$ cat src/rtl/pos_maxterm_extractor_pkg.sv
// Shared types and sizing for the maxterm extractor: FSM states and truth-table geometry.
package pos_maxterm_extractor_pkg;

    localparam int unsigned N_VARS = 3;
    localparam int unsigned ROWS   = 1 << N_VARS;
    localparam int unsigned CNT_W  = N_VARS + 1;

    typedef enum logic [1:0] {
        IDLE = 2'd0,
        SCAN = 2'd1,
        EMIT = 2'd2,
        DONE = 2'd3
    } state_e;

endpackage

$ cat src/rtl/pos_maxterm_extractor_if.sv
// Maxterm output stream: valid/ready handshake carrying row index and literal polarity.
interface pos_maxterm_extractor_if;
    import pos_maxterm_extractor_pkg::*;

    logic              out_valid;
    logic              out_ready;
    logic [N_VARS-1:0] out_index;
    logic [N_VARS-1:0] out_neg;

    modport master (output out_valid, output out_index, output out_neg, input out_ready);
    modport slave  (input out_valid, input out_index, input out_neg, output out_ready);

endinterface

$ cat src/rtl/pos_maxterm_extractor_row_scanner.sv
// Captured truth table plus row counter; exposes the current row's bit and a last-row flag.
module pos_row_scanner
    import pos_maxterm_extractor_pkg::*;
(
    input  logic              clk,
    input  logic              rst,
    input  logic              load_i,
    input  logic              adv_i,
    input  logic [ROWS-1:0]   tt_i,
    output logic [N_VARS-1:0] idx_o,
    output logic              row_bit_o,
    output logic              last_o
);

    logic [ROWS-1:0]   tt_q;
    logic [N_VARS-1:0] idx_q;

    // Load restarts at row 0; advance is only requested when the row is not the last one.
    always_ff @(posedge clk) begin
        if (rst) begin
            tt_q  <= '0;
            idx_q <= '0;
        end else if (load_i) begin
            tt_q  <= tt_i;
            idx_q <= '0;
        end else if (adv_i) begin
            idx_q <= idx_q + N_VARS'(1);
        end
    end

    assign idx_o     = idx_q;
    assign row_bit_o = tt_q[idx_q];
    assign last_o    = (idx_q == N_VARS'(ROWS - 1));

endmodule

$ cat src/rtl/pos_maxterm_extractor.sv
// Streams the maxterms (zero rows) of a captured truth table over a valid/ready port,
// then reports the maxterm count and constant-function flags with a one-cycle done.
module pos_maxterm_extractor
    import pos_maxterm_extractor_pkg::*;
(
    input  logic                     clk,
    input  logic                     rst,
    input  logic                     start,
    input  logic [ROWS-1:0]          tt,
    pos_maxterm_extractor_if.master  out_if,
    output logic                     busy,
    output logic                     done,
    output logic [CNT_W-1:0]         count,
    output logic                     const_one,
    output logic                     const_zero
);

    state_e            state_q, state_d;
    logic [CNT_W-1:0]  run_cnt_q, run_cnt_d;
    logic [CNT_W-1:0]  count_q, count_d;
    logic [N_VARS-1:0] index_q, index_d;
    logic              valid_q, valid_d;
    logic              busy_q, busy_d;
    logic              done_q, done_d;
    logic              const_one_q, const_one_d;
    logic              const_zero_q, const_zero_d;

    logic              load, adv;
    logic [N_VARS-1:0] row_idx;
    logic              row_bit, row_last;

    pos_row_scanner u_scanner (
        .clk       (clk),
        .rst       (rst),
        .load_i    (load),
        .adv_i     (adv),
        .tt_i      (tt),
        .idx_o     (row_idx),
        .row_bit_o (row_bit),
        .last_o    (row_last)
    );

    always_ff @(posedge clk) begin
        if (rst) begin
            state_q      <= IDLE;
            run_cnt_q    <= '0;
            count_q      <= '0;
            index_q      <= '0;
            valid_q      <= 1'b0;
            busy_q       <= 1'b0;
            done_q       <= 1'b0;
            const_one_q  <= 1'b0;
            const_zero_q <= 1'b0;
        end else begin
            state_q      <= state_d;
            run_cnt_q    <= run_cnt_d;
            count_q      <= count_d;
            index_q      <= index_d;
            valid_q      <= valid_d;
            busy_q       <= busy_d;
            done_q       <= done_d;
            const_one_q  <= const_one_d;
            const_zero_q <= const_zero_d;
        end
    end

    always_comb begin
        state_d      = state_q;
        run_cnt_d    = run_cnt_q;
        count_d      = count_q;
        index_d      = index_q;
        valid_d      = valid_q;
        done_d       = 1'b0;
        const_one_d  = const_one_q;
        const_zero_d = const_zero_q;
        load         = 1'b0;
        adv          = 1'b0;

        unique case (state_q)
            IDLE: begin
                if (start) begin
                    load      = 1'b1;
                    run_cnt_d = '0;
                    state_d   = SCAN;
                end
            end
            SCAN: begin
                if (!row_bit) begin
                    index_d = row_idx;
                    valid_d = 1'b1;
                    state_d = EMIT;
                end else if (row_last) begin
                    state_d = DONE;
                end else begin
                    adv = 1'b1;
                end
            end
            EMIT: begin
                // Last-row test precedes the increment so the row counter never wraps.
                if (out_if.out_ready) begin
                    valid_d   = 1'b0;
                    run_cnt_d = run_cnt_q + CNT_W'(1);
                    if (row_last) begin
                        state_d = DONE;
                    end else begin
                        adv     = 1'b1;
                        state_d = SCAN;
                    end
                end
            end
            DONE: begin
                done_d       = 1'b1;
                count_d      = run_cnt_q;
                const_one_d  = (run_cnt_q == '0);
                const_zero_d = (run_cnt_q == CNT_W'(ROWS));
                state_d      = IDLE;
            end
            default: state_d = IDLE;
        endcase

        busy_d = (state_d == SCAN) || (state_d == EMIT);
    end

    assign out_if.out_valid = valid_q;
    assign out_if.out_index = index_q;
    assign out_if.out_neg   = index_q;
    assign busy             = busy_q;
    assign done             = done_q;
    assign count            = count_q;
    assign const_one        = const_one_q;
    assign const_zero       = const_zero_q;

endmodule

$ cat src/flat_wrapper.sv
// flat-port wrapper written by rule: the top's interface ports become plain ports
module pos_maxterm_extractor_flat import pos_maxterm_extractor_pkg::*;
  (clk, rst, start, tt, busy, done, count, const_one, const_zero, out_if_out_valid, out_if_out_index, out_if_out_neg, out_if_out_ready);
  pos_maxterm_extractor_if out_if_i ();
  input  logic clk;
  input  logic rst;
  input  logic start;
  input  logic [ROWS-1:0] tt;
  output logic busy;
  output logic done;
  output logic [CNT_W-1:0] count;
  output logic const_one;
  output logic const_zero;
  output wire logic [$bits(out_if_i.out_valid)-1:0] out_if_out_valid;
  output wire logic [$bits(out_if_i.out_index)-1:0] out_if_out_index;
  output wire logic [$bits(out_if_i.out_neg)-1:0] out_if_out_neg;
  input wire logic [$bits(out_if_i.out_ready)-1:0] out_if_out_ready;
  assign out_if_out_valid = out_if_i.out_valid;
  assign out_if_out_index = out_if_i.out_index;
  assign out_if_out_neg = out_if_i.out_neg;
  assign out_if_i.out_ready = out_if_out_ready;
  pos_maxterm_extractor u_core (.clk(clk), .rst(rst), .start(start), .tt(tt), .out_if(out_if_i), .busy(busy), .done(done), .count(count), .const_one(const_one), .const_zero(const_zero));
endmodule
$ cat config.mk
export PLATFORM = ihp-sg13g2
export DESIGN_NAME = pos_maxterm_extractor_flat
export DESIGN_NICKNAME = d
export VERILOG_FILES = /design/src/rtl/pos_maxterm_extractor_pkg.sv /design/src/rtl/pos_maxterm_extractor_if.sv /design/src/rtl/pos_maxterm_extractor_row_scanner.sv /design/src/rtl/pos_maxterm_extractor.sv /design/src/flat_wrapper.sv
export SDC_FILE = /design/constraint.sdc
export NUM_CORES = 1
export LEC_CHECK = 0
export BUFFER_PORTS_ARGS = -buffer_cell sg13g2_buf_4
export CAP_MARGIN = 20
export CORE_MARGIN = 24
export CORE_UTILIZATION = 40
export CTS_BUF_LIST = sg13g2_buf_2
export CTS_CLUSTER_DIAMETER = 150
export CTS_CLUSTER_SIZE = 4
export DETAILED_ROUTE_END_ITERATION = 10
export PLACE_DENSITY = 0.69
export SYNTH_ARGS = -nofsm -noshare
export SYNTH_HDL_FRONTEND = slang
export SYNTH_HIERARCHICAL = 1
export SYNTH_SLANG_ARGS = --single-unit
export TNS_END_PERCENT = 1
$ cat constraint.sdc
create_clock -name clk -period 1.6 [get_ports clk]
set_clock_uncertainty 0.15 [all_clocks]
set_input_delay 0.08 -clock clk [delete_from_list [all_inputs] [get_ports clk]]
set_output_delay 0.08 -clock clk [all_outputs]
set_load 0.005 [all_outputs]
Word-level counts from Yosys, hierarchy flattened. Index checks and enable logic that the tools add are counted.

Add/subtract/negate cells: 2. Magnitude comparators: 1. Equality and inequality tests: 10. Muxes and demuxes: 21. Bitwise logic cells: 1. Reduce and logical (&&, ||, !) cells: 9.

Operator list (number): $mux 2 (5); $mux 1 (9); $mux 4 (2); $pmux 2 s4 (1); $pmux 4 s2 (1); $eq 2x2->1 const B (3); $ne 2x2->1 const B (3); $reduce_and 3->1 (2); $add 4x1->4 const B (1); $eq 2x1->1 const B (2); $eq 4x4->1 const B (1); $logic_not 4->1 (1); $lt 3x4->1 const B (1); $pmux 1 s2 (2); $reduce_bool 2->1 (2); $add 3x1->3 const B (1); $bmux 1 s3 (1); $eq 3x3->1 const B (1); $logic_not 2->1 (1); $reduce_and 2->1 (1); $reduce_or 2->1 (1); $logic_or 1x1->1 (1); $not 1->1 (1).

Register bits after elaboration: 29. Input port bits: 12.

Depth between registers and ports, before layout.
Word-level depth: 6. Gate-level depth with buffers: 8.

Cells and area by module. Netlist, hierarchy kept.

Modules (own cells, without submodules): pos_maxterm_extractor (instances 1, cells each 101, area each 1683.5 um2, seq. area each 881.8 um2); pos_row_scanner (instances 1, cells each 52, area each 992.5 um2, seq. area each 538.9 um2).

Worst setup path after synthesis. No wires, ideal clock.

Path kind: register -> register. From: register u_core.u_scanner.idx_q[0], in the netlist u_core/u_scanner/idx_o[0]. To: register u_core.u_scanner.idx_q[2], in the netlist u_core/u_scanner/idx_o[2]. Arrival time: 1.062 ns. Data required time: 1.320 ns. Path slack: 0.258 ns. Stages on the path, launching flop included: 9. Buffers on the path: 1. Clock period less this slack: 1.342 ns. Cells stage by stage: dfrbpq_1 buf_8 mux4_1 mux2_1 nand2_1 a21oi_1 nand3_1 xor2_1 nor3_1.

Cells in the longest elaborated chain, start to end: 4. Elaborated cells between the ends (all ways): 8. Classes of those cells: add/sub: 1; eq/ne: 1; mux: 6.

Ends and longest elaborated chain: from (decl) (line pos_maxterm_extractor_row_scanner.sv:16) `logic [N_VARS-1:0] idx_q;`; from (signal assigned) (line pos_maxterm_extractor_row_scanner.sv:27) `idx_q <= idx_q + N_VARS'(1);`; $bmux 1 s3 (line pos_maxterm_extractor_row_scanner.sv:32) `assign row_bit_o = tt_q[idx_q];`; $mux 1 (implied by the code) (line pos_maxterm_extractor_row_scanner.sv:32); net u_core.row_bit (line pos_maxterm_extractor.sv:30) `logic row_bit, row_last;`; $mux 1 (line pos_maxterm_extractor.sv:88) `if (!row_bit) begin`; $pmux 1 s2 (line pos_maxterm_extractor.sv:79) `unique case (state_q)`; net u_core.adv (line pos_maxterm_extractor.sv:28) `logic load, adv;`.

The timed path passes the listed nets, and every way through them passes these cells. The select of a mux whose other input is x is not followed. A chain may end at the register's enable or synchronous reset.

Final worst setup path. Ends and elaborated chain as after synthesis.

==> metrics.cfg <==
[status]
status=complete, no violations

[critical_path]
slowest_delay_ps=240
worstSetupPathType=flip-flop to flip-flop
crit_required_ps=1550
critPathSlowestCell=dfrbpq_2
path_cells=mux4_1 > mux2_1 > nand2_1 > a21oi_1 > nand3_1 > xor2_1 > nor3_1
cp_top_family=multiplexers
path_buf_inv=0
worstPathMaxFanout=7
setup.worst_path.start_class=flip-flop
cp.arrival_ps=1430
end_kind=flip-flop

[power_and_ir_drop]
power_frac_comb_pct=9.3
p_sw_w=0.000241
leakage_nw=188
clkPwrFrac_pct=19.6
ir_drop_uv=4250
intPower_w=0.00119
p_sw_share_pct=16.8
seqPwrFrac_pct=71.1
p_per_area_nw_per_um2=418

[detailed_routing]
vias=1183
avgRoutedWirePerCell_um=21.2
vias_per_cell=5.26
drcViolationCount=0
routed_wl_mm=4.77
drt_iter0_markers=69
drt_pass1_iterations=4
drtAntennaViolNets=0

[clock_tree]
cts_buffers=9
cts_tree=built
clkTransAtPathRegs_ps=50
root_buffer=buf_2
clkLatencyLatePin_ps=230
cts_num_sinks=29
cts_max_path_buffers=2
htreeDepth=3

[floorplanning]
row_count=20
dieArea_um2=16800
start_util_pct=43.4
io_pins=27
dieWidth_um=130
core_area_um2=6170
die_h_um=130
tap_cells=0

[timing]
finalHoldViolCount=0
setup_viol=0
grt_setup_unrepaired=no
drv_fanout=0
post-route-min-period_ps=1480
fin_ws_ps=119
max_freq_ghz=0.675
tightest_slew_ps=212
finalMaxSlewViolations=0
maxSlewHeadroom_pct=91.5
fin_crit_sh_pct=92.6
fin_setup_tns_ps=0

[placed_design]
place_area_um2=3170
pre_cts_slack_ps=117
gp_congestion=0.491
hpwl_mm=3.55
place.port_buffers=26
dpl.cell_count=203

[finish]
drive_above_1_share_pct=19.1
diodes=0
final_cell_mix=29 x tiehi, 28 x dfrbpq_1, 26 x buf_4
final_util_pct=55.6
stdcell_area_um2=3430
syn_to_final_growth_pct=28.2
fin_cells=225
final_common_cell=tiehi
fin_nets=236

[job]
maxCapViolCount=0

[yosys]
synth-seq-area-share_pct=53.1
yosys-top-cells-area=dfrbpq_1 53%, nand2_1 6.0%, a21oi_1 4.7%
yosysTopAreaCell=dfrbpq_1
yosysTopAreaCellShare_pct=53.1
ys_types=30
syn_inst=153
ys.warnings.count=5
syn_area_um2=2680
synth_ff_type=dfrbpq_1
ys_ff_latch=29
syn_avg_cell_area_um2=17.5

[global_routing]
track_usage_pct=4.18
grt_max_degree=9
grt_overflow_total=0
grt_pass1_vias=1242
antenna_found_initial=0
grt_pass1_wl_mm=7.81

[worst_hold_path]
hp-class=primary input to flip-flop

-- worst min-delay path, cell delays in order --
cell and delay [ps]:
buf_4 70, o21ai_1 90, a22oi_1 90, nor2_1 40
-- timing repair --
item | 4_1_cts | 5_1_grt
hold buffers | 10 | 0
hold endpoints to repair | 12 | 0
endpoints found under the setup margin | 0 | 2
resized for setup | 0 | 1
setup buffers | 0 | 0
-- cell families after synthesis --
logic type             synth area share, %
AND/OR/NAND/NOR                       21.2
AO/OA/AOI/OAI                         12.2
flip-flops                            53.1
buffers and inverters                 6.51
multiplexers                          4.88
XOR/XNOR                              1.63
other                                0.542
-- layer usage --
metal   up-vias  track usage, %  routed length, um
Metal3       20            6.31               1990
Metal5        -               0                  0
Metal1      652               -                  -
Metal2      511            10.9               2640
Metal4        0               0                140
-- flip-flops by register name (all words and copies together) (netlist names) --
register	cells
u_core/done	1
u_core/out_if.out_index	3
u_core/const_zero	1
u_core/u_scanner/tt_q	8
u_core/state_q	2
u_core/out_if.out_valid	1
u_core/const_one	1
u_core/u_scanner/idx_o	3
u_core/busy	1
u_core/count	4
u_core/run_cnt_q	4
-- power by group through the flow --
stage	clock (W)	combinational (W)	sequential, W
finish	0.000281	0.000133	0.00102
floorplan	0	0.0000896	0.00103
global placement	0	0.000113	0.00103
detailed placement	0	0.000116	0.00103
global route	0.000329	0.000148	0.00102
CTS	0.000290	0.000133	0.00102
-- synth_stat cells (4+ instances only) --
| library cell | instances |
|---|---|
| a21oi_1 | 14 |
| a22oi_1 | 6 |
| buf_1 | 6 |
| dfrbpq_1 | 29 |
| inv_1 | 5 |
| nand2_1 | 22 |
| nand2b_1 | 14 |
| nand3_1 | 6 |
| nor2_1 | 12 |
| o21ai_1 | 4 |
-- stage by stage --
| stage | hold slack (ps) | total power, W |
|---|---|---|
| floorplan | -11.9 | 0.00112 |
| global placement | 81.5 | 0.00115 |
| detailed placement | 81.7 | 0.00115 |
| CTS | 4.65 | 0.00144 |
| global route | 6.65 | 0.00150 |
| finish | 10.6 | 0.00143 |
-- layout make-up --
cell class / count / area, um^2
fill: 354 / 2740
sequential: 29 / 1420
multi-input combinational: 105 / 1070
timing repair buffer: 45 / 606
tie: 29 / 210
clock buffer: 9 / 81.6
inverter: 5 / 27.2
clock inverter: 3 / 16.3
-- path summary, 6_finish.rpt --
path	startpoint	endpoint	slack, ps	cells past startpoint
worst min-delay path	start	u_core/run_cnt_q[1]	10	4
worst min register to register	u_core/count[1]	u_core/count[1]	160	2
worst max-delay path	u_core/u_scanner/idx_o[0]	u_core/u_scanner/idx_o[2]	120	7
worst max register to register	u_core/u_scanner/idx_o[0]	u_core/u_scanner/idx_o[2]	120	7
Note: power is estimated with default switching activity, not from simulation.
